===== src/rtl/catch_judge_if.sv =====
// Falling-block bus between the block generator/scene controller and the catch judge.
// Carries the slot snapshot and player lane in, and score/lives/event pulses out.
interface catch_judge_if;
    logic [1:0]  scene;
    logic [59:0] pos_blocks;
    logic [11:0] blocks;
    logic [1:0]  player_lane;
    logic [9:0]  score;
    logic [1:0]  lives;
    logic        game_over;
    logic        hit_pulse;
    logic        miss_pulse;

    modport master (
        output scene, pos_blocks, blocks, player_lane,
        input  score, lives, game_over, hit_pulse, miss_pulse
    );

    modport slave (
        input  scene, pos_blocks, blocks, player_lane,
        output score, lives, game_over, hit_pulse, miss_pulse
    );
endinterface


===== src/rtl/catch_judge.sv =====
// Sweeps the six falling-block slots one per clock and resolves each fall exactly once
// as a catch or a miss, tracking score, lives and the game-over state.
module catch_judge #(
    parameter int CATCH_LO  = 380,
    parameter int CATCH_HI  = 409,
    parameter int LAND_POS  = 410,
    parameter int LIVES     = 3,
    parameter int SCORE_MAX = 999
) (
    input  logic          clk,
    input  logic          rst,
    catch_judge_if.slave  bus
);
    localparam logic [9:0] WIN_LO     = 10'(CATCH_LO);
    localparam logic [9:0] WIN_HI     = 10'(CATCH_HI);
    localparam logic [9:0] LAND       = 10'(LAND_POS);
    localparam logic [9:0] SAT        = 10'(SCORE_MAX);
    localparam logic [1:0] LIVES_INIT = 2'(LIVES);

    typedef enum logic [1:0] {IDLE, SCAN, OVER} state_t;

    state_t          state;
    logic            scene_prev;
    logic [2:0]      idx;
    logic [2:0]      idx_s1;
    logic [9:0]      pos_s1;
    logic [1:0]      lane_s1;
    logic            vld_s1;
    logic [5:0]      resolved;
    logic [5:0][9:0] slot_pos;
    logic [5:0][1:0] slot_lane;

    logic playing, start;
    logic unresolved, in_window, is_catch, is_miss, is_park;
    logic unused_scene;

    assign slot_pos     = bus.pos_blocks;
    assign slot_lane    = bus.blocks;
    assign playing      = bus.scene[0];
    assign start        = playing & ~scene_prev;
    assign unused_scene = bus.scene[1];

    // Stage-2 classification of the slot captured on the previous clock.
    assign unresolved = ~resolved[idx_s1];
    assign in_window  = (pos_s1 >= WIN_LO) && (pos_s1 <= WIN_HI);
    assign is_catch   = vld_s1 && unresolved && in_window && (lane_s1 == bus.player_lane);
    assign is_miss    = vld_s1 && unresolved && (pos_s1 == LAND);
    assign is_park    = vld_s1 && (pos_s1 > LAND);

    always_ff @(posedge clk or posedge rst) begin
        if (rst) begin
            state          <= IDLE;
            scene_prev     <= 1'b0;
            idx            <= 3'd0;
            idx_s1         <= 3'd0;
            pos_s1         <= 10'd0;
            lane_s1        <= 2'd0;
            vld_s1         <= 1'b0;
            resolved       <= 6'd0;
            bus.score      <= 10'd0;
            bus.lives      <= LIVES_INIT;
            bus.game_over  <= 1'b0;
            bus.hit_pulse  <= 1'b0;
            bus.miss_pulse <= 1'b0;
        end else begin
            scene_prev     <= playing;
            bus.hit_pulse  <= 1'b0;
            bus.miss_pulse <= 1'b0;
            case (state)
                IDLE: begin
                    vld_s1 <= 1'b0;
                    if (start) begin
                        state     <= SCAN;
                        bus.score <= 10'd0;
                        bus.lives <= LIVES_INIT;
                        resolved  <= 6'd0;
                        idx       <= 3'd0;
                    end
                end
                SCAN: begin
                    if (!playing) begin
                        state  <= IDLE;
                        vld_s1 <= 1'b0;
                    end else begin
                        pos_s1  <= slot_pos[idx];
                        lane_s1 <= slot_lane[idx];
                        idx_s1  <= idx;
                        vld_s1  <= 1'b1;
                        idx     <= (idx == 3'd5) ? 3'd0 : idx + 3'd1;
                        if (is_catch) begin
                            resolved[idx_s1] <= 1'b1;
                            bus.hit_pulse    <= 1'b1;
                            if (bus.score != SAT) bus.score <= bus.score + 10'd1;
                        end else if (is_miss) begin
                            resolved[idx_s1] <= 1'b1;
                            bus.miss_pulse   <= 1'b1;
                            bus.lives        <= bus.lives - 2'd1;
                            // Last life gone: freeze in OVER and drop the in-flight capture.
                            if (bus.lives == 2'd1) begin
                                state         <= OVER;
                                bus.game_over <= 1'b1;
                                vld_s1        <= 1'b0;
                            end
                        end else if (is_park) begin
                            resolved[idx_s1] <= 1'b0;
                        end
                    end
                end
                OVER: begin
                    vld_s1 <= 1'b0;
                    if (!playing) begin
                        state         <= IDLE;
                        bus.game_over <= 1'b0;
                    end
                end
                default: state <= IDLE;
            endcase
        end
    end
endmodule

===== src/flat_wrapper.sv =====
// flat-port wrapper written by rule: the top's interface ports become plain ports
module catch_judge_flat 
#(
    parameter int CATCH_LO  = 380,
    parameter int CATCH_HI  = 409,
    parameter int LAND_POS  = 410,
    parameter int LIVES     = 3,
    parameter int SCORE_MAX = 999
)
  (clk, rst, bus_scene, bus_pos_blocks, bus_blocks, bus_player_lane, bus_score, bus_lives, bus_game_over, bus_hit_pulse, bus_miss_pulse);
  catch_judge_if bus_i ();
  input  logic clk;
  input  logic rst;
  input wire logic [$bits(bus_i.scene)-1:0] bus_scene;
  input wire logic [$bits(bus_i.pos_blocks)-1:0] bus_pos_blocks;
  input wire logic [$bits(bus_i.blocks)-1:0] bus_blocks;
  input wire logic [$bits(bus_i.player_lane)-1:0] bus_player_lane;
  output wire logic [$bits(bus_i.score)-1:0] bus_score;
  output wire logic [$bits(bus_i.lives)-1:0] bus_lives;
  output wire logic [$bits(bus_i.game_over)-1:0] bus_game_over;
  output wire logic [$bits(bus_i.hit_pulse)-1:0] bus_hit_pulse;
  output wire logic [$bits(bus_i.miss_pulse)-1:0] bus_miss_pulse;
  assign bus_i.scene = bus_scene;
  assign bus_i.pos_blocks = bus_pos_blocks;
  assign bus_i.blocks = bus_blocks;
  assign bus_i.player_lane = bus_player_lane;
  assign bus_score = bus_i.score;
  assign bus_lives = bus_i.lives;
  assign bus_game_over = bus_i.game_over;
  assign bus_hit_pulse = bus_i.hit_pulse;
  assign bus_miss_pulse = bus_i.miss_pulse;
  catch_judge #(.CATCH_LO(CATCH_LO), .CATCH_HI(CATCH_HI), .LAND_POS(LAND_POS), .LIVES(LIVES), .SCORE_MAX(SCORE_MAX)) u_core (.clk(clk), .rst(rst), .bus(bus_i));
endmodule

===== config.mk =====
export PLATFORM = asap7
export DESIGN_NAME = catch_judge_flat
export DESIGN_NICKNAME = d
export VERILOG_FILES = /design/src/rtl/catch_judge_if.sv /design/src/rtl/catch_judge.sv /design/src/flat_wrapper.sv
export SDC_FILE = /design/constraint.sdc
export NUM_CORES = 1
export LEC_CHECK = 0
export BUFFER_PORTS_ARGS = -buffer_cell BUFx2_ASAP7_75t_R
export CORE_MARGIN = 1.5
export CORE_UTILIZATION = 35
export CORNER = WC
export DETAILED_ROUTE_END_ITERATION = 6
export GPL_ROUTABILITY_DRIVEN = 0
export GPL_TIMING_DRIVEN = 0
export HOLD_SLACK_MARGIN = 12.0
export PLACE_DENSITY = 0.54
export SETUP_SLACK_MARGIN = 2.0
export SYNTH_ARGS = -nofsm -noshare
export SYNTH_HDL_FRONTEND = slang
export SYNTH_SLANG_ARGS = --single-unit

===== constraint.sdc =====
# times in ps, capacitances in fF
create_clock -name clk -period 615 [get_ports clk]
set_input_delay 61.5 -clock clk [delete_from_list [all_inputs] [get_ports clk]]
set_output_delay 61.5 -clock clk [all_outputs]
set_load 1 [all_outputs]

# == Yosys cells after proc, flatten, opt, wreduce, memory -nomap -nowiden ==
# Index checks and enable logic that the tools add are counted.
# op_classes
eq_ne,19
mux,53
add_sub_neg,3
bitwise_logic,6
reduce_logical,19
n_lt_le_gt_ge,6
# op_table
op,count
two-way mux 10 bit,5
binary-select mux 10 bit (select 3 bit),1
two-way mux 6 bit,5
two-way mux 2 bit,11
one-hot mux 10 bit (2 select lines),1
two-way mux 1 bit,18
AND reduction 5 bit,3
one-hot mux 6 bit (2 select lines),1
"adder 10 x 1 -> 10 bit, second input constant",1
"equality test 10 x 9 -> 1 bit, second input constant",1
"greater-or-equal comparator 10 x 9 -> 1 bit, second input constant",1
"> comparator 10 x 9 -> 1 bit, second input constant",1
"<= comparator 10 x 9 -> 1 bit, second input constant",1
"inequality test 10 bit, second input constant",1
"inequality test 2 x 1 -> 1 bit, second input constant",5
two-way mux 3 bit,3
"less-than comparator 3 x 4 -> 1 bit, second input constant",2
logical AND 1 bit,7
bitwise AND 6 bit,1
binary-select mux 2 bit (select 3 bit),1
"inequality test 2 bit, second input constant",3
"inequality test 3 x 2 -> 1 bit, second input constant",2
inverter 6 bit,1
bitwise OR 6 bit,1
other kinds (24),29
# totals
ff_bits,43

# == Longest topological paths before layout ==
# Gate-level depths: netlist of the first run.
# depth
ltp_word,11
depth_mapped,10

# == Worst setup path before layout of the first run ==
# No wires, ideal clock.
# synth_timing
path_type,register -> register
startpoint,register u_core.pos_s1[3]
endpoint,register u_core.bus.score[2] (netlist name)
n_path_buf,2
required_ps,576.2
arrival_time_ps,529.5
slack_ps,46.7
stages_incl_launch_ff,10
cell_sequence,DFFASRHQNx1 -> OR3x1 -> OR4x1 -> AO21x1 -> OR4x1 -> BUFx6f -> OR3x1 -> BUFx6f -> OR4x1 -> OAI21x1
# synth_between
elab_chain_cells,6
word_cells_on_any_way,7
# synth_lines
item,line,source
start: declaration,catch_judge.sv:26,logic [9:0] pos_s1;
start signal: assignment,catch_judge.sv:85,pos_s1 <= slot_pos[idx];
greater-or-equal comparator 10 x 9 -> 1 bit / <= comparator 10 x 9 -> 1 bit (equally long branches),catch_judge.sv:45,assign in_window = (pos_s1 >= WIN_LO) && (pos_s1 <= WIN_HI);
logical AND 1 bit *,catch_judge.sv:45,
logical AND 1 bit * (2 in a row),catch_judge.sv:46,assign is_catch = vld_s1 && unresolved && in_window && (lane_s1 == bus.player_lane);
inequality test 2 x 1 -> 1 bit (no line) *,-,
AND reduction 5 bit (no line) *,-,
# Every way passes the cells marked *; elsewhere a longest branch is shown, timed or not.
# A chain may end at the register's enable or synchronous reset.

# == Worst setup path in the final report of the first run ==
# layout_timing
startpoint,register u_core.idx_s1[1]
endpoint,register u_core.bus.score[2] (netlist name)
# layout_between
elab_chain_cells,8
# layout_lines
item,line,source
start: declaration,catch_judge.sv:25,logic [2:0] idx_s1;
start signal: assignment,catch_judge.sv:87,idx_s1 <= idx;
binary-select mux 1 bit (select 3 bit),catch_judge.sv:44,assign unresolved = ~resolved[idx_s1];
two-way mux 1 bit (implied by the code),catch_judge.sv:44,
inverter 1 bit,catch_judge.sv:44,
logical AND 1 bit (3 in a row),catch_judge.sv:46,
inequality test 2 x 1 -> 1 bit (no line),-,
AND reduction 5 bit (no line),-,
# Every way passes these cells. The select of a mux whose other input is x is not followed.

==> results of run 1 <==
-- stage by stage --
stage                      util  area (sq um)  power (mW)  instances  hold WS (ps)
final                     0.458          59.7       0.304        610          34.9
after global routing      0.458          59.7       0.319        610          31.2
after CTS                 0.455          59.3       0.304        605          12.2
after detailed placement  0.446          58.2       0.264        594          77.8
after global placement    0.442          57.7       0.261        592          77.6
after floorplan               -          48.6       0.237        417          42.6
-- registers in the layout (all words and copies together), names as in the netlist --
register / cells
u_core.bus.score: 10
u_core.pos_s1: 10
u_core.resolved: 6
u_core.idx: 3
u_core.idx_s1: 3
u_core.bus.lives: 2
u_core.lane_s1: 2
u_core.state: 2
u_core.bus.game_over: 1
u_core.bus.hit_pulse: 1
u_core.bus.miss_pulse: 1
u_core.scene_prev: 1
u_core.vld_s1: 1
-- synthesized netlist by cell type, types with 12 or more instances --
master       count
AO21x1          44
AND2x2          43
DFFASRHQNx1     43
INVx1           42
OA21x2          42
OR2x2           18
OR3x1           18
BUFx2           17
NAND2x1         16
OR4x1           16
OAI21x1         15
AO221x1         12
-- how the worst min path moves through the flow --
stage                             from             endpoint  slack [ps]  depth (start not counted)
after floorplan           bus_scene[0]    u_core.scene_prev          43                          0
after global placement    bus_scene[0]    u_core.scene_prev          78                          1
after detailed placement  bus_scene[0]    u_core.scene_prev          78                          1
after CTS                          rst  u_core.bus.score[1]          12                          3
after global routing      bus_scene[0]    u_core.scene_prev          31                          3
final                     bus_scene[0]    u_core.scene_prev          35                          3
-- metal layers --
metal / wire length, microns / global-route usage
M6: 0 / 0
M7: 0 / 0
M2: 442 / 0.134
M5: 25 / 0.0165
M3: 506 / 0.126
M4: 152 / 0.0437
-- critical path, stage by stage, from the launching register on --
cell and delay, ps:
DFFASRHQNx1 118, AND2x2 55, OA211x2 63, OR2x2 51, OR4x1 60, BUFx6f 36
OR3x1 60, BUFx6f 40, OR4x1 64, OAI21x1 15
-- area by class of cell --
class	count	area, sq um
Buffer	20	1.65
Clock buffer	6	0.685
Clock inverter	2	0.190
Fill cell	721	70.7
Inverter	43	1.91
Multi-Input combinational cell	268	26.9
Sequential cell	43	16.3
Tap cell	84	2.45
Tie cell	43	1.88
Timing Repair Buffer	101	7.71
-- logic make-up (layout without fill, tap and decap cells) --
logic type | count (synthesis) | after routing
flops | 43 | 43
simple gates | 136 | 136
buf+inv | 63 | 172
xor+xnor | 3 | 3
other cells | 1 | 43
compound gates | 129 | 129
-- power by group through the flow --
stage               registers (mW)  clock network, mW  logic [mW]
floorplan                   0.0858                  0       0.151
global placement            0.0887                  0       0.173
detailed placement          0.0890                  0       0.175
CTS                         0.0874             0.0413       0.175
global route                0.0871             0.0430       0.189
finish                      0.0859             0.0400       0.178
-- timing repair --
action,CTS,global route
setup endpoints to repair,0,2
resized for setup,0,1
setup buffers,0,4
hold endpoints to repair,9,1
hold buffers,3,1
-- placed cells by master, fill, tap and decap left out, types with 2 or more instances in the layout --
cell / instances
AND2x2: 43
OAI22x1: 3
OR5x1: 4
AO21x1: 44
OA211x2: 3
TIEHIx1: 43
AND4x1: 8
OR4x1: 16
AO221x1: 12
OAI21x1: 15
XOR2x2: 2
DFFASRHQNx1: 43
NOR2x1: 8
NAND2x1: 16
OA21x2: 42
AOI21x1: 4
OR2x2: 18
INVx2: 2
AO32x1: 2
BUFx6f: 2
BUFx4: 5
INVx1: 41
OR3x1: 18
BUFx2: 116
AND3x1: 2
==> results by group, run 1 <==
Timing
  – Final Max Slew Viols: 0
  – Clk_skew: 5.54 ps
  – Final min period: 592 ps
  – Worst setup margin: 22.6 ps
  – Unrepaired setup endpoints after global routing: false
  – Final hold viol count: 0
  – Worst Tran Pin Value: 128 ps
  – Fmax: 1690 MHz
  – Setup-failing EPs final: 0
  – Final Cycle Share: 0.963
  – Slew Limit Headroom: 0.600
  – Sum Neg Setup Slack: 0 ps

Logic synthesis
  – Leading post-synthesis cells by cell area: DFFASRHQNx1 (35%), OA21x2 (9.2%), AO21x1 (8.2%), AND2x2 (8.0%), INVx1 (3.9%)
  – Synth area leader: DFFASRHQNx1
  – Post-synth cell types: 33
  – Post-synthesis adder-cell area fraction: 0
  – Simple-gate share of the synthesized area: 0.268
  – YS warnings: 1
  – Synth Flop Type: DFFASRHQNx1
  – Post-synthesis register bit count: 43
  – Post-synth top area share: 0.348
  – Xor and xnor area share after synthesis: 0.0103
  – Synth Instances: 375
  – Post-synthesis compound-gate area fraction: 0.297
  – Main combinational cell family by area after synthesis: compound AO/OA/AOI/OAI gates
  – Fraction of the yosys area taken by sequential cells: 0.348
  – Async S/R FF share, synth: 1.00
  – Syn avg cell area: 0.125 sq um
  – Syn Std Cell Area: 46.8 sq um

Floorplan
  – IO Count: 93
  – Site row count: 42
  – Die Height: 14.6 microns
  – Core area: 130 sq um
  – Die Width: 14.6 microns
  – Die Area: 212 sq um
  – Initial Util: 0.359

Routing
  – Wirelength per Cell: 1.85 microns
  – Via Count: 3778
  – Antenna Nets Post-Route: 0
  – First-pass DRT Iterations: 3
  – DRC viols: 0
  – WL final: 1.13 mm
  – Vias/cell: 6.19
  – DRT iter0 DRCs: 58

Clock network
  – Clock sink total: 43
  – Clock-pin transition on the worst setup and hold timing paths: 40 ps
  – Clock Latency Late Sink: 84 ps
  – H-tree depth: 2
  – CTS tree: done
  – Total CTS buffers: 5
  – Deepest clock path buffer count: 2
  – Clk root buf: BUFx4

GRT
  – First-pass GRT wire length: 1.81 mm
  – Grt total ovfl: 0
  – Largest net degree at the start of global routing: 20
  – Vias in the first global route: 3708
  – GRT Resource Usage Total: 0.0653

Placed design
  – Post-DP HPWL: 934 microns
  – Setup WS pre-CTS: 18.0 ps
  – IO buf count: 91

Worst setup path
  – Reg-to-reg endpoint: u_core.bus.score[2]
  – Critical path launch point: u_core.idx_s1[1]
  – CP arrival: 647 ps
  – Worst setup EP type: flop
  – CP Capture Point: u_core.bus.score[2]
  – CP Data Required Time: 670 ps
  – R2r setup slk: 23 ps
  – RR Startpoint: u_core.idx_s1[1]
  – Type of the worst setup path: reg -> reg
  – Worst Path Max Fanout: 10
  – R2r worst-path depth: 9
  – Setup crit start kind: flop

Power and ir drop
  – Static Leak: 630 nW
  – Net Sw Frac: 0.380
  – Worst vdd ir: 0.00142 V
  – NetSw: 0.116 mW
  – Cell Pwr Density: 5090 mW/mm^2
  – Clock share of power: 0.131
  – Flop pwr share: 0.283
  – Internal power: 0.188 mW
  – Comb power frac: 0.586

Flow run
  – Max Cap Viol: 0

Finish
  – Share of cells above drive strength 1: 0.462
  – Synth-to-Final Area Change: 27.6%
  – Inserted Diodes: 0
  – Nets@finish: 603

Run status
  – Run status: complete, no violations

Min path
  – Hold Crit Class: in -> reg
No activity file was read; power rests on OpenSTA's default activity.
==> run 2, diff against run 1 <==
--- a/config.mk
+++ b/config.mk
@@ -5,6 +5,8 @@
 export SDC_FILE = /design/constraint.sdc
 export NUM_CORES = 1
 export LEC_CHECK = 0
+export ABC_AREA = 1
+export ABC_CLOCK_PERIOD_IN_PS = 615
 export BUFFER_PORTS_ARGS = -buffer_cell BUFx2_ASAP7_75t_R
 export CORE_MARGIN = 1.5
 export CORE_UTILIZATION = 35
@@ -13,7 +15,8 @@
 export GPL_ROUTABILITY_DRIVEN = 0
 export GPL_TIMING_DRIVEN = 0
 export HOLD_SLACK_MARGIN = 12.0
-export PLACE_DENSITY = 0.54
+export PLACE_DENSITY = 0.53
+export REMOVE_ABC_BUFFERS = 1
 export SETUP_SLACK_MARGIN = 2.0
 export SYNTH_ARGS = -nofsm -noshare
 export SYNTH_HDL_FRONTEND = slang
==> results by group, run 2 <==
Timing
  – Unrepaired setup endpoints after global routing: false
  – Worst Tran Pin Value: 242 ps (+114 ps)
  – Fmax: 1730 MHz (+2.3%)
  – Final Cycle Share: 0.942 (-0.0217)
  – Final Max Slew Viols: 0 (unchanged)
  – Final hold viol count: 0 (unchanged)
  – Setup-failing EPs final: 0 (unchanged)
  – Sum Neg Setup Slack: 0 ps (unchanged)
  – Slew Limit Headroom: 0.242 (-0.357)
  – Worst setup margin: 35.9 ps (+13.3 ps)
  – Clk_skew: 6.41 ps (+0.861 ps)
  – Final min period: 579 ps (-13.3 ps)

GRT
  – GRT Resource Usage Total: 0.0612 (-0.00408)
  – First-pass GRT wire length: 1.81 mm (-0.33%)
  – Grt total ovfl: 0 (unchanged)
  – Largest net degree at the start of global routing: 24 (+20%)
  – Vias in the first global route: 3763 (+1.5%)

Routing
  – Antenna Nets Post-Route: 0 (unchanged)
  – DRT iter0 DRCs: 52 (-10%)
  – Via Count: 3792 (+0.37%)
  – First-pass DRT Iterations: 3 (unchanged)
  – DRC viols: 0 (unchanged)
  – WL final: 1.12 mm (-1.1%)
  – Vias/cell: 6.06 (-2.2%)
  – Wirelength per Cell: 1.78 microns (-3.6%)

Clock network
  – Clock-pin transition on the worst setup and hold timing paths: 35 ps (-5 ps)
  – Total CTS buffers: 5 (unchanged)
  – Clk root buf: BUFx4
  – CTS tree: done
  – Clock sink total: 43 (unchanged)
  – H-tree depth: 2 (unchanged)
  – Clock Latency Late Sink: 83 ps (about the same)
  – Deepest clock path buffer count: 2 (unchanged)
  – # Post-CTS Setup Buffers: 0 (unchanged)

Worst setup path
  – RR Startpoint: u_core.idx_s1[0]
  – Worst setup EP type: flop
  – CP Data Required Time: 669 ps (about the same)
  – R2r worst-path depth: 10 (+1)
  – Reg-to-reg endpoint: u_core.bus.score[5]
  – Type of the worst setup path: reg -> reg
  – CP arrival: 633 ps (-14 ps)
  – Setup crit start kind: flop
  – R2r setup slk: 36 ps (+13 ps)
  – Worst Path Max Fanout: 9 (-1)

Finish
  – Top Registers: u_core.bus.score (10), u_core.pos_s1 (10), u_core.resolved (6)
  – Share of cells above drive strength 1: 0.370 (-0.0921)
  – Nets@finish: 616 (+2.2%)
  – Most common cell after layout, fill and taps aside: BUFx2
  – Post-Layout Cell Count: 626 (+2.6%)
  – Synth-to-Final Area Change: 23.3%
  – Inserted Diodes: 0 (unchanged)
  – Commonest cells after routing, fill and taps aside: BUFx2 (95), NAND2x1 (53), OA21x2 (53)

Floorplan
  – IO Count: 93 (unchanged)
  – Initial Util: 0.356 (-0.00291)
  – Site row count: 44 (+4.8%)
  – Die Height: 15.1 microns (+3.4%)
  – Core area: 143 sq um (+9.7%)
  – Die Area: 227 sq um (+7.0%)
  – Die Width: 15.1 microns (+3.4%)

Placed design
  – Post-DP HPWL: 921 microns (-1.4%)
  – IO buf count: 91 (unchanged)
  – DP Cell Count: 616 (+3.7%)
  – Setup WS pre-CTS: 24.4 ps (+6.39 ps)

Power and ir drop
  – Static Leak: 643 nW (+2.1%)
  – Worst vdd ir: 0.000957 V (-33%)
  – Cell Pwr Density: 4610 mW/mm^2 (-9.5%)

Logic synthesis
  – Post-synth top area share: 0.320 (-0.0281)
  – Post-synthesis register bit count: 43 (unchanged)
  – Post-synth top cells: NAND2x1 (53), OA21x2 (53), DFFASRHQNx1 (43), INVx1 (43), NOR2x1 (38)
  – Post-synth cell types: 28 (-15%)
  – Synth Instances: 403 (+7.5%)
  – Leading post-synthesis cells by cell area: DFFASRHQNx1 (32%), OA21x2 (11%), NAND2x1 (9.1%), OAI21x1 (7.3%), NOR2x1 (6.5%)
  – Synth Flop Type: DFFASRHQNx1
  – Synth area leader: DFFASRHQNx1
  – YS warnings: 1 (unchanged)
  – Syn avg cell area: 0.126 sq um (+1.2%)
  – Fraction of the yosys area taken by sequential cells: 0.320 (-0.0281)
  – Syn Std Cell Area: 50.9 sq um (+8.8%)
  – Async S/R FF share, synth: 1.00 (unchanged)

Run status
  – Run status: complete, no violations

Min path
  – Hold Crit Class: in -> async

Flow run
  – Max Cap Viol: 0 (unchanged)
==> run 2: changes by cell type in the layout (fill, tap and decap cells not counted), moves of 16 or more <==
| cell | before | now |
|---|---|---|
| BUFx2 | 116 | 95 |
| OAI21x1 | 15 | 32 |
| OR2x2 | 18 | 1 |
| NAND2x1 | 16 | 53 |
| OR4x1 | 16 | 0 |
| AND2x2 | 43 | 5 |
| AO21x1 | 44 | 27 |
| NOR2x1 | 8 | 38 |
==> run 2: report_power, final <==
part           internal [mW]  switching (mW)  total (mW)
sequential            0.0722          0.0262      0.0985
clock                 0.0133          0.0215      0.0349
combinational         0.0782          0.0770       0.156
==> run 2: how the worst max path moves through the flow <==
stage | from | endpoint | slack (ps) | depth (start not counted)
3_3_place_gp | u_core.state[0] | u_core.bus.score[9] | -171 | 7
5_1_grt | u_core.idx_s1[0] | u_core.bus.score[5] | 10 | 10
4_1_cts | u_core.state[1] | u_core.resolved[0] | 19 | 8
2_1_floorplan | u_core.state[0] | u_core.bus.score[0] | -73 | 7
6_report | u_core.idx_s1[0] | u_core.bus.score[5] | 36 | 10
3_5_place_dp | u_core.state[1] | u_core.resolved[0] | 24 | 8
==> run 2: worst max-delay path, cell delays in order (launching register included) <==
cell and delay [ps]:
DFFASRHQNx1 172, INVx3 54, NOR3x1 37, NOR3x1 39, NAND2x2 34, NOR2x2 26
AOI21x1 65, BUFx6f 56, BUFx6f 35, NAND2x1 17, OAI21x1 13
==> run 2: area by class of cell <==
type,instances,area (sq um)
multi-input combinational,287,30.2
timing repair buffer,104,8.57
tie,43,1.88
fill,785,80.3
sequential,43,16.3
clock inverter,1,0.0729
inverter,54,2.58
clock buffer,6,0.583
tap,88,2.57
==> run 2: per-stage QoR <==
stage	hold slack (ps)	util	area, sq um	power [mW]
6_report	22.2	0.439	62.7	0.289
5_1_grt	21.6	0.439	62.7	0.304
4_1_cts	21.3	0.438	62.7	0.292
3_5_place_dp	80.1	0.432	61.8	0.257
3_3_place_gp	79.3	0.420	60.1	0.250
2_1_floorplan	42.6	-	50.9	0.226
==> run 2: cells by family after synthesis <==
group | synth area share
compound gates | 0.301
simple gates | 0.276
buf+inv | 0.0859
flops | 0.320
xor+xnor | 0.0158
other cells | 0.000859
==> run 2: routing by layer <==
metal | global-route usage | wire length (microns) | vias to the layer above | part of all wire
M1 | - | - | 1562 | -
M2 | 0.131 | 445 | 2035 | 0.40
M3 | 0.113 | 500 | 160 | 0.45
M4 | 0.0355 | 124 | 35 | 0.11
M5 | 0.0203 | 44 | 0 | 0.039
M6 | 0 | 0 | 0 | 0
M7 | 0 | 0 | - | 0
==> run 2: repair_timing <==
item	CTS	global route
hold endpoints to repair	14	0
setup endpoints to repair	0	6
gates resized for setup	0	1
hold buffers	3	0
==> run 3, diff against run 2 <==
==> constraint.sdc (replaced) <==
# times in ps, capacitances in fF
create_clock -name clk -period 615 [get_ports clk]
set_input_delay 30.75 -clock clk [delete_from_list [all_inputs] [get_ports clk]]
set_output_delay 30.75 -clock clk [all_outputs]
set_load 1 [all_outputs]
==> results by group, run 3 (same netlist as run 2, synthesis figures left out) <==
Finish
  – Inserted Diodes: 0 (unchanged)
  – Most common cell after layout, fill and taps aside: BUFx2
  – Layout fillers: 774 (-1.4%)
  – Area of the multi-input gates: 30.2 sq um (unchanged)
  – Top Registers: u_core.bus.score (10), u_core.pos_s1 (10), u_core.resolved (6)
  – Commonest cells after routing, fill and taps aside: BUFx2 (116), NAND2x1 (53), OA21x2 (53)
  – Nets@finish: 637 (+3.4%)
  – Post-Layout Cell Count: 647 (+3.4%)
  – Share of cells above drive strength 1: 0.394 (+0.0237)
  – Seq. cell area: 16.3 sq um (unchanged)
  – Synth-to-Final Area Change: 26.3%

Routing
  – Antenna Nets Post-Route: 0 (unchanged)
  – DRT iter0 DRCs: 69 (+33%)
  – DRC viols: 0 (unchanged)
  – DRT M2 WL: 445 microns (unchanged)
  – Via Count: 3892 (+2.6%)
  – Wirelength per Cell: 1.74 microns (-2.5%)
  – Vias/cell: 6.02 (-0.69%)
  – WL M3: 514 microns (+2.8%)
  – WL final: 1.12 mm (+0.81%)
  – First-pass DRT Iterations: 4 (+1)
  – M4 WL post-DR: 122 microns (-1.6%)

Floorplan
  – Initial Util: 0.356 (unchanged)
  – Site row count: 44 (unchanged)
  – IO Count: 93 (unchanged)
  – Core area: 143 sq um (unchanged)
  – Die Height: 15.1 microns (unchanged)
  – Die Width: 15.1 microns (unchanged)
  – Die Area: 227 sq um (unchanged)

Placed design
  – DP Cell Count: 616 (unchanged)
  – Setup WS pre-CTS: 24.4 ps (unchanged)
  – IO buf count: 91 (unchanged)
  – Post-DP HPWL: 921 microns (unchanged)

Clock network
  – Clock sink total: 43 (unchanged)
  – Clock Latency Late Sink: 84 ps (about the same)
  – Clk root buf: BUFx4
  – Deepest clock path buffer count: 2 (unchanged)
  – # Post-CTS Setup Buffers: 0 (unchanged)
  – H-tree depth: 2 (unchanged)
  – CTS tree: done
  – Total CTS buffers: 5 (unchanged)
  – Clock-pin transition on the worst setup and hold timing paths: 35 ps (about the same)

GRT
  – First-pass GRT wire length: 1.83 mm (+1.1%)
  – Largest net degree at the start of global routing: 24 (unchanged)
  – GRT Resource Usage Total: 0.0615 (+0.000335)
  – Vias in the first global route: 3841 (+2.1%)
  – Grt total ovfl: 0 (unchanged)

Flow run
  – Max Cap Viol: 0 (unchanged)

Power and ir drop
  – Comb power frac: 0.547 (+0.008)
  – Net Sw Frac: 0.428 (-0.00342)
  – Total power draw: 0.294 mW (+1.8%)
  – Worst vdd ir: 0.000960 V (+0.34%)
  – Flop pwr share: 0.335 (-0.006)
  – NetSw: 0.126 mW (+0.98%)
  – Static Leak: 663 nW (+3.1%)
  – Clock share of power: 0.119 (-0.002)
  – Internal power: 0.168 mW (+2.4%)
  – Cell Pwr Density: 4580 mW/mm^2 (-0.63%)

Timing
  – Sum Neg Setup Slack: 0 ps (unchanged)
  – Setup-failing EPs final: 0 (unchanged)
  – Clk_skew: 6.26 ps (-0.149 ps)
  – Final hold viol count: 0 (unchanged)
  – Unrepaired setup endpoints after global routing: false
  – Final min period: 580 ps (+0.886 ps)
  – Final Cycle Share: 0.943 (+0.00144)
  – Fmax: 1720 MHz (-0.15%)
  – Final Max Slew Viols: 0 (unchanged)
  – Worst Tran Pin Value: 241 ps (-1.58 ps)
  – Hold slack: 17.3 ps (-4.92 ps)
  – Worst setup margin: 35.0 ps (-0.886 ps)
  – Slew Limit Headroom: 0.247 (+0.00495)

Run status
  – Run status: complete, no violations

Worst setup path
  – Reg-to-reg endpoint: u_core.bus.score[5]
  – Type of the worst setup path: reg -> reg
  – CP arrival: 634 ps (about the same)
  – R2r worst-path depth: 10 (unchanged)
  – R2r setup slk: 35 ps (about the same)
  – Critical Path Max Stage Delay: 172 ps (about the same)
  – Worst setup EP type: flop
  – Worst Path Max Fanout: 9 (unchanged)
  – Setup crit start kind: flop
  – CP max-delay cell: DFFASRHQNx1
  – Cells along the critical path: INVx3 > NOR3x1 > NOR3x1 > NAND2x2 > NOR2x2 > AOI21x1 > BUFx6f > BUFx6f > NAND2x1 > OAI21x1
  – RR Startpoint: u_core.idx_s1[0]
  – CP Data Required Time: 669 ps (about the same)

Min path
  – Hold Crit Class: in -> async
[run 3: changes by cell type in the layout (fill, tap and decap cells not counted), sizes merged]
cell,change
BUF,+21
[run 3: worst max path at each step]
| stage | start | endpoint | slack (ps) | depth (start not counted) |
|---|---|---|---|---|
| detailed placement | u_core.state[1] | u_core.resolved[0] | 24 | 8 |
| floorplan | u_core.state[0] | u_core.bus.score[0] | -73 | 7 |
| global placement | u_core.state[0] | u_core.bus.score[9] | -171 | 7 |
| global route | u_core.idx_s1[0] | u_core.bus.score[5] | 10 | 10 |
| finish | u_core.idx_s1[0] | u_core.bus.score[5] | 35 | 10 |
| CTS | u_core.state[1] | u_core.resolved[0] | 19 | 8 |
[run 3: through the flow]
step	utilization	area, sq um
global placement	0.420	60.1
global route	0.449	64.3
CTS	0.448	64.0
finish	0.449	64.3
floorplan	-	50.9
detailed placement	0.432	61.8
[run 3: layer usage]
| layer | GRT usage | up-vias | part of all wire |
|---|---|---|---|
| M1 | - | 1604 | - |
| M2 | 0.133 | 2088 | 0.40 |
| M3 | 0.116 | 165 | 0.46 |
| M4 | 0.0333 | 35 | 0.11 |
| M5 | 0.0196 | 0 | 0.036 |
| M6 | 0 | 0 | 0 |
| M7 | 0 | - | 0 |
[run 3: cell type report]
| cell class | instances | area share |
|---|---|---|
| timing repair buffer | 125 | 0.157 |
| multi-input combinational | 287 | 0.470 |
| inverter | 54 | 0.0402 |
| tie | 43 | 0.0293 |
| sequential | 43 | 0.254 |
| clock inverter | 1 | 0.00113 |
| tap | 88 | 0.0399 |
| clock buffer | 6 | 0.00907 |
[run 3: what timing repair did]
item,CTS,global route
endpoints found under the hold margin,25,3
setup endpoints to repair,0,6
hold buffers,21,3
resized for setup,0,1
[run 3: power by group through the flow]
stage                     logic (mW)  registers [mW]  clock network, mW
after floorplan                0.127          0.0985                  0
after global placement         0.147           0.103                  0
after detailed placement       0.156           0.100                  0
after CTS                      0.162          0.0989             0.0356
after global routing           0.171           0.101             0.0377
final                          0.161          0.0985             0.0350
[run 3: worst max-delay path, delay by kind of cell (launching register included)]
| kind | cells | cell delay [ps] |
|---|---|---|
| and+or+nand+nor | 5 | 153 |
| AOI/OAI and AO/OA | 2 | 78 |
| DFF | 1 | 172 |
| buffers and inverters | 3 | 146 |
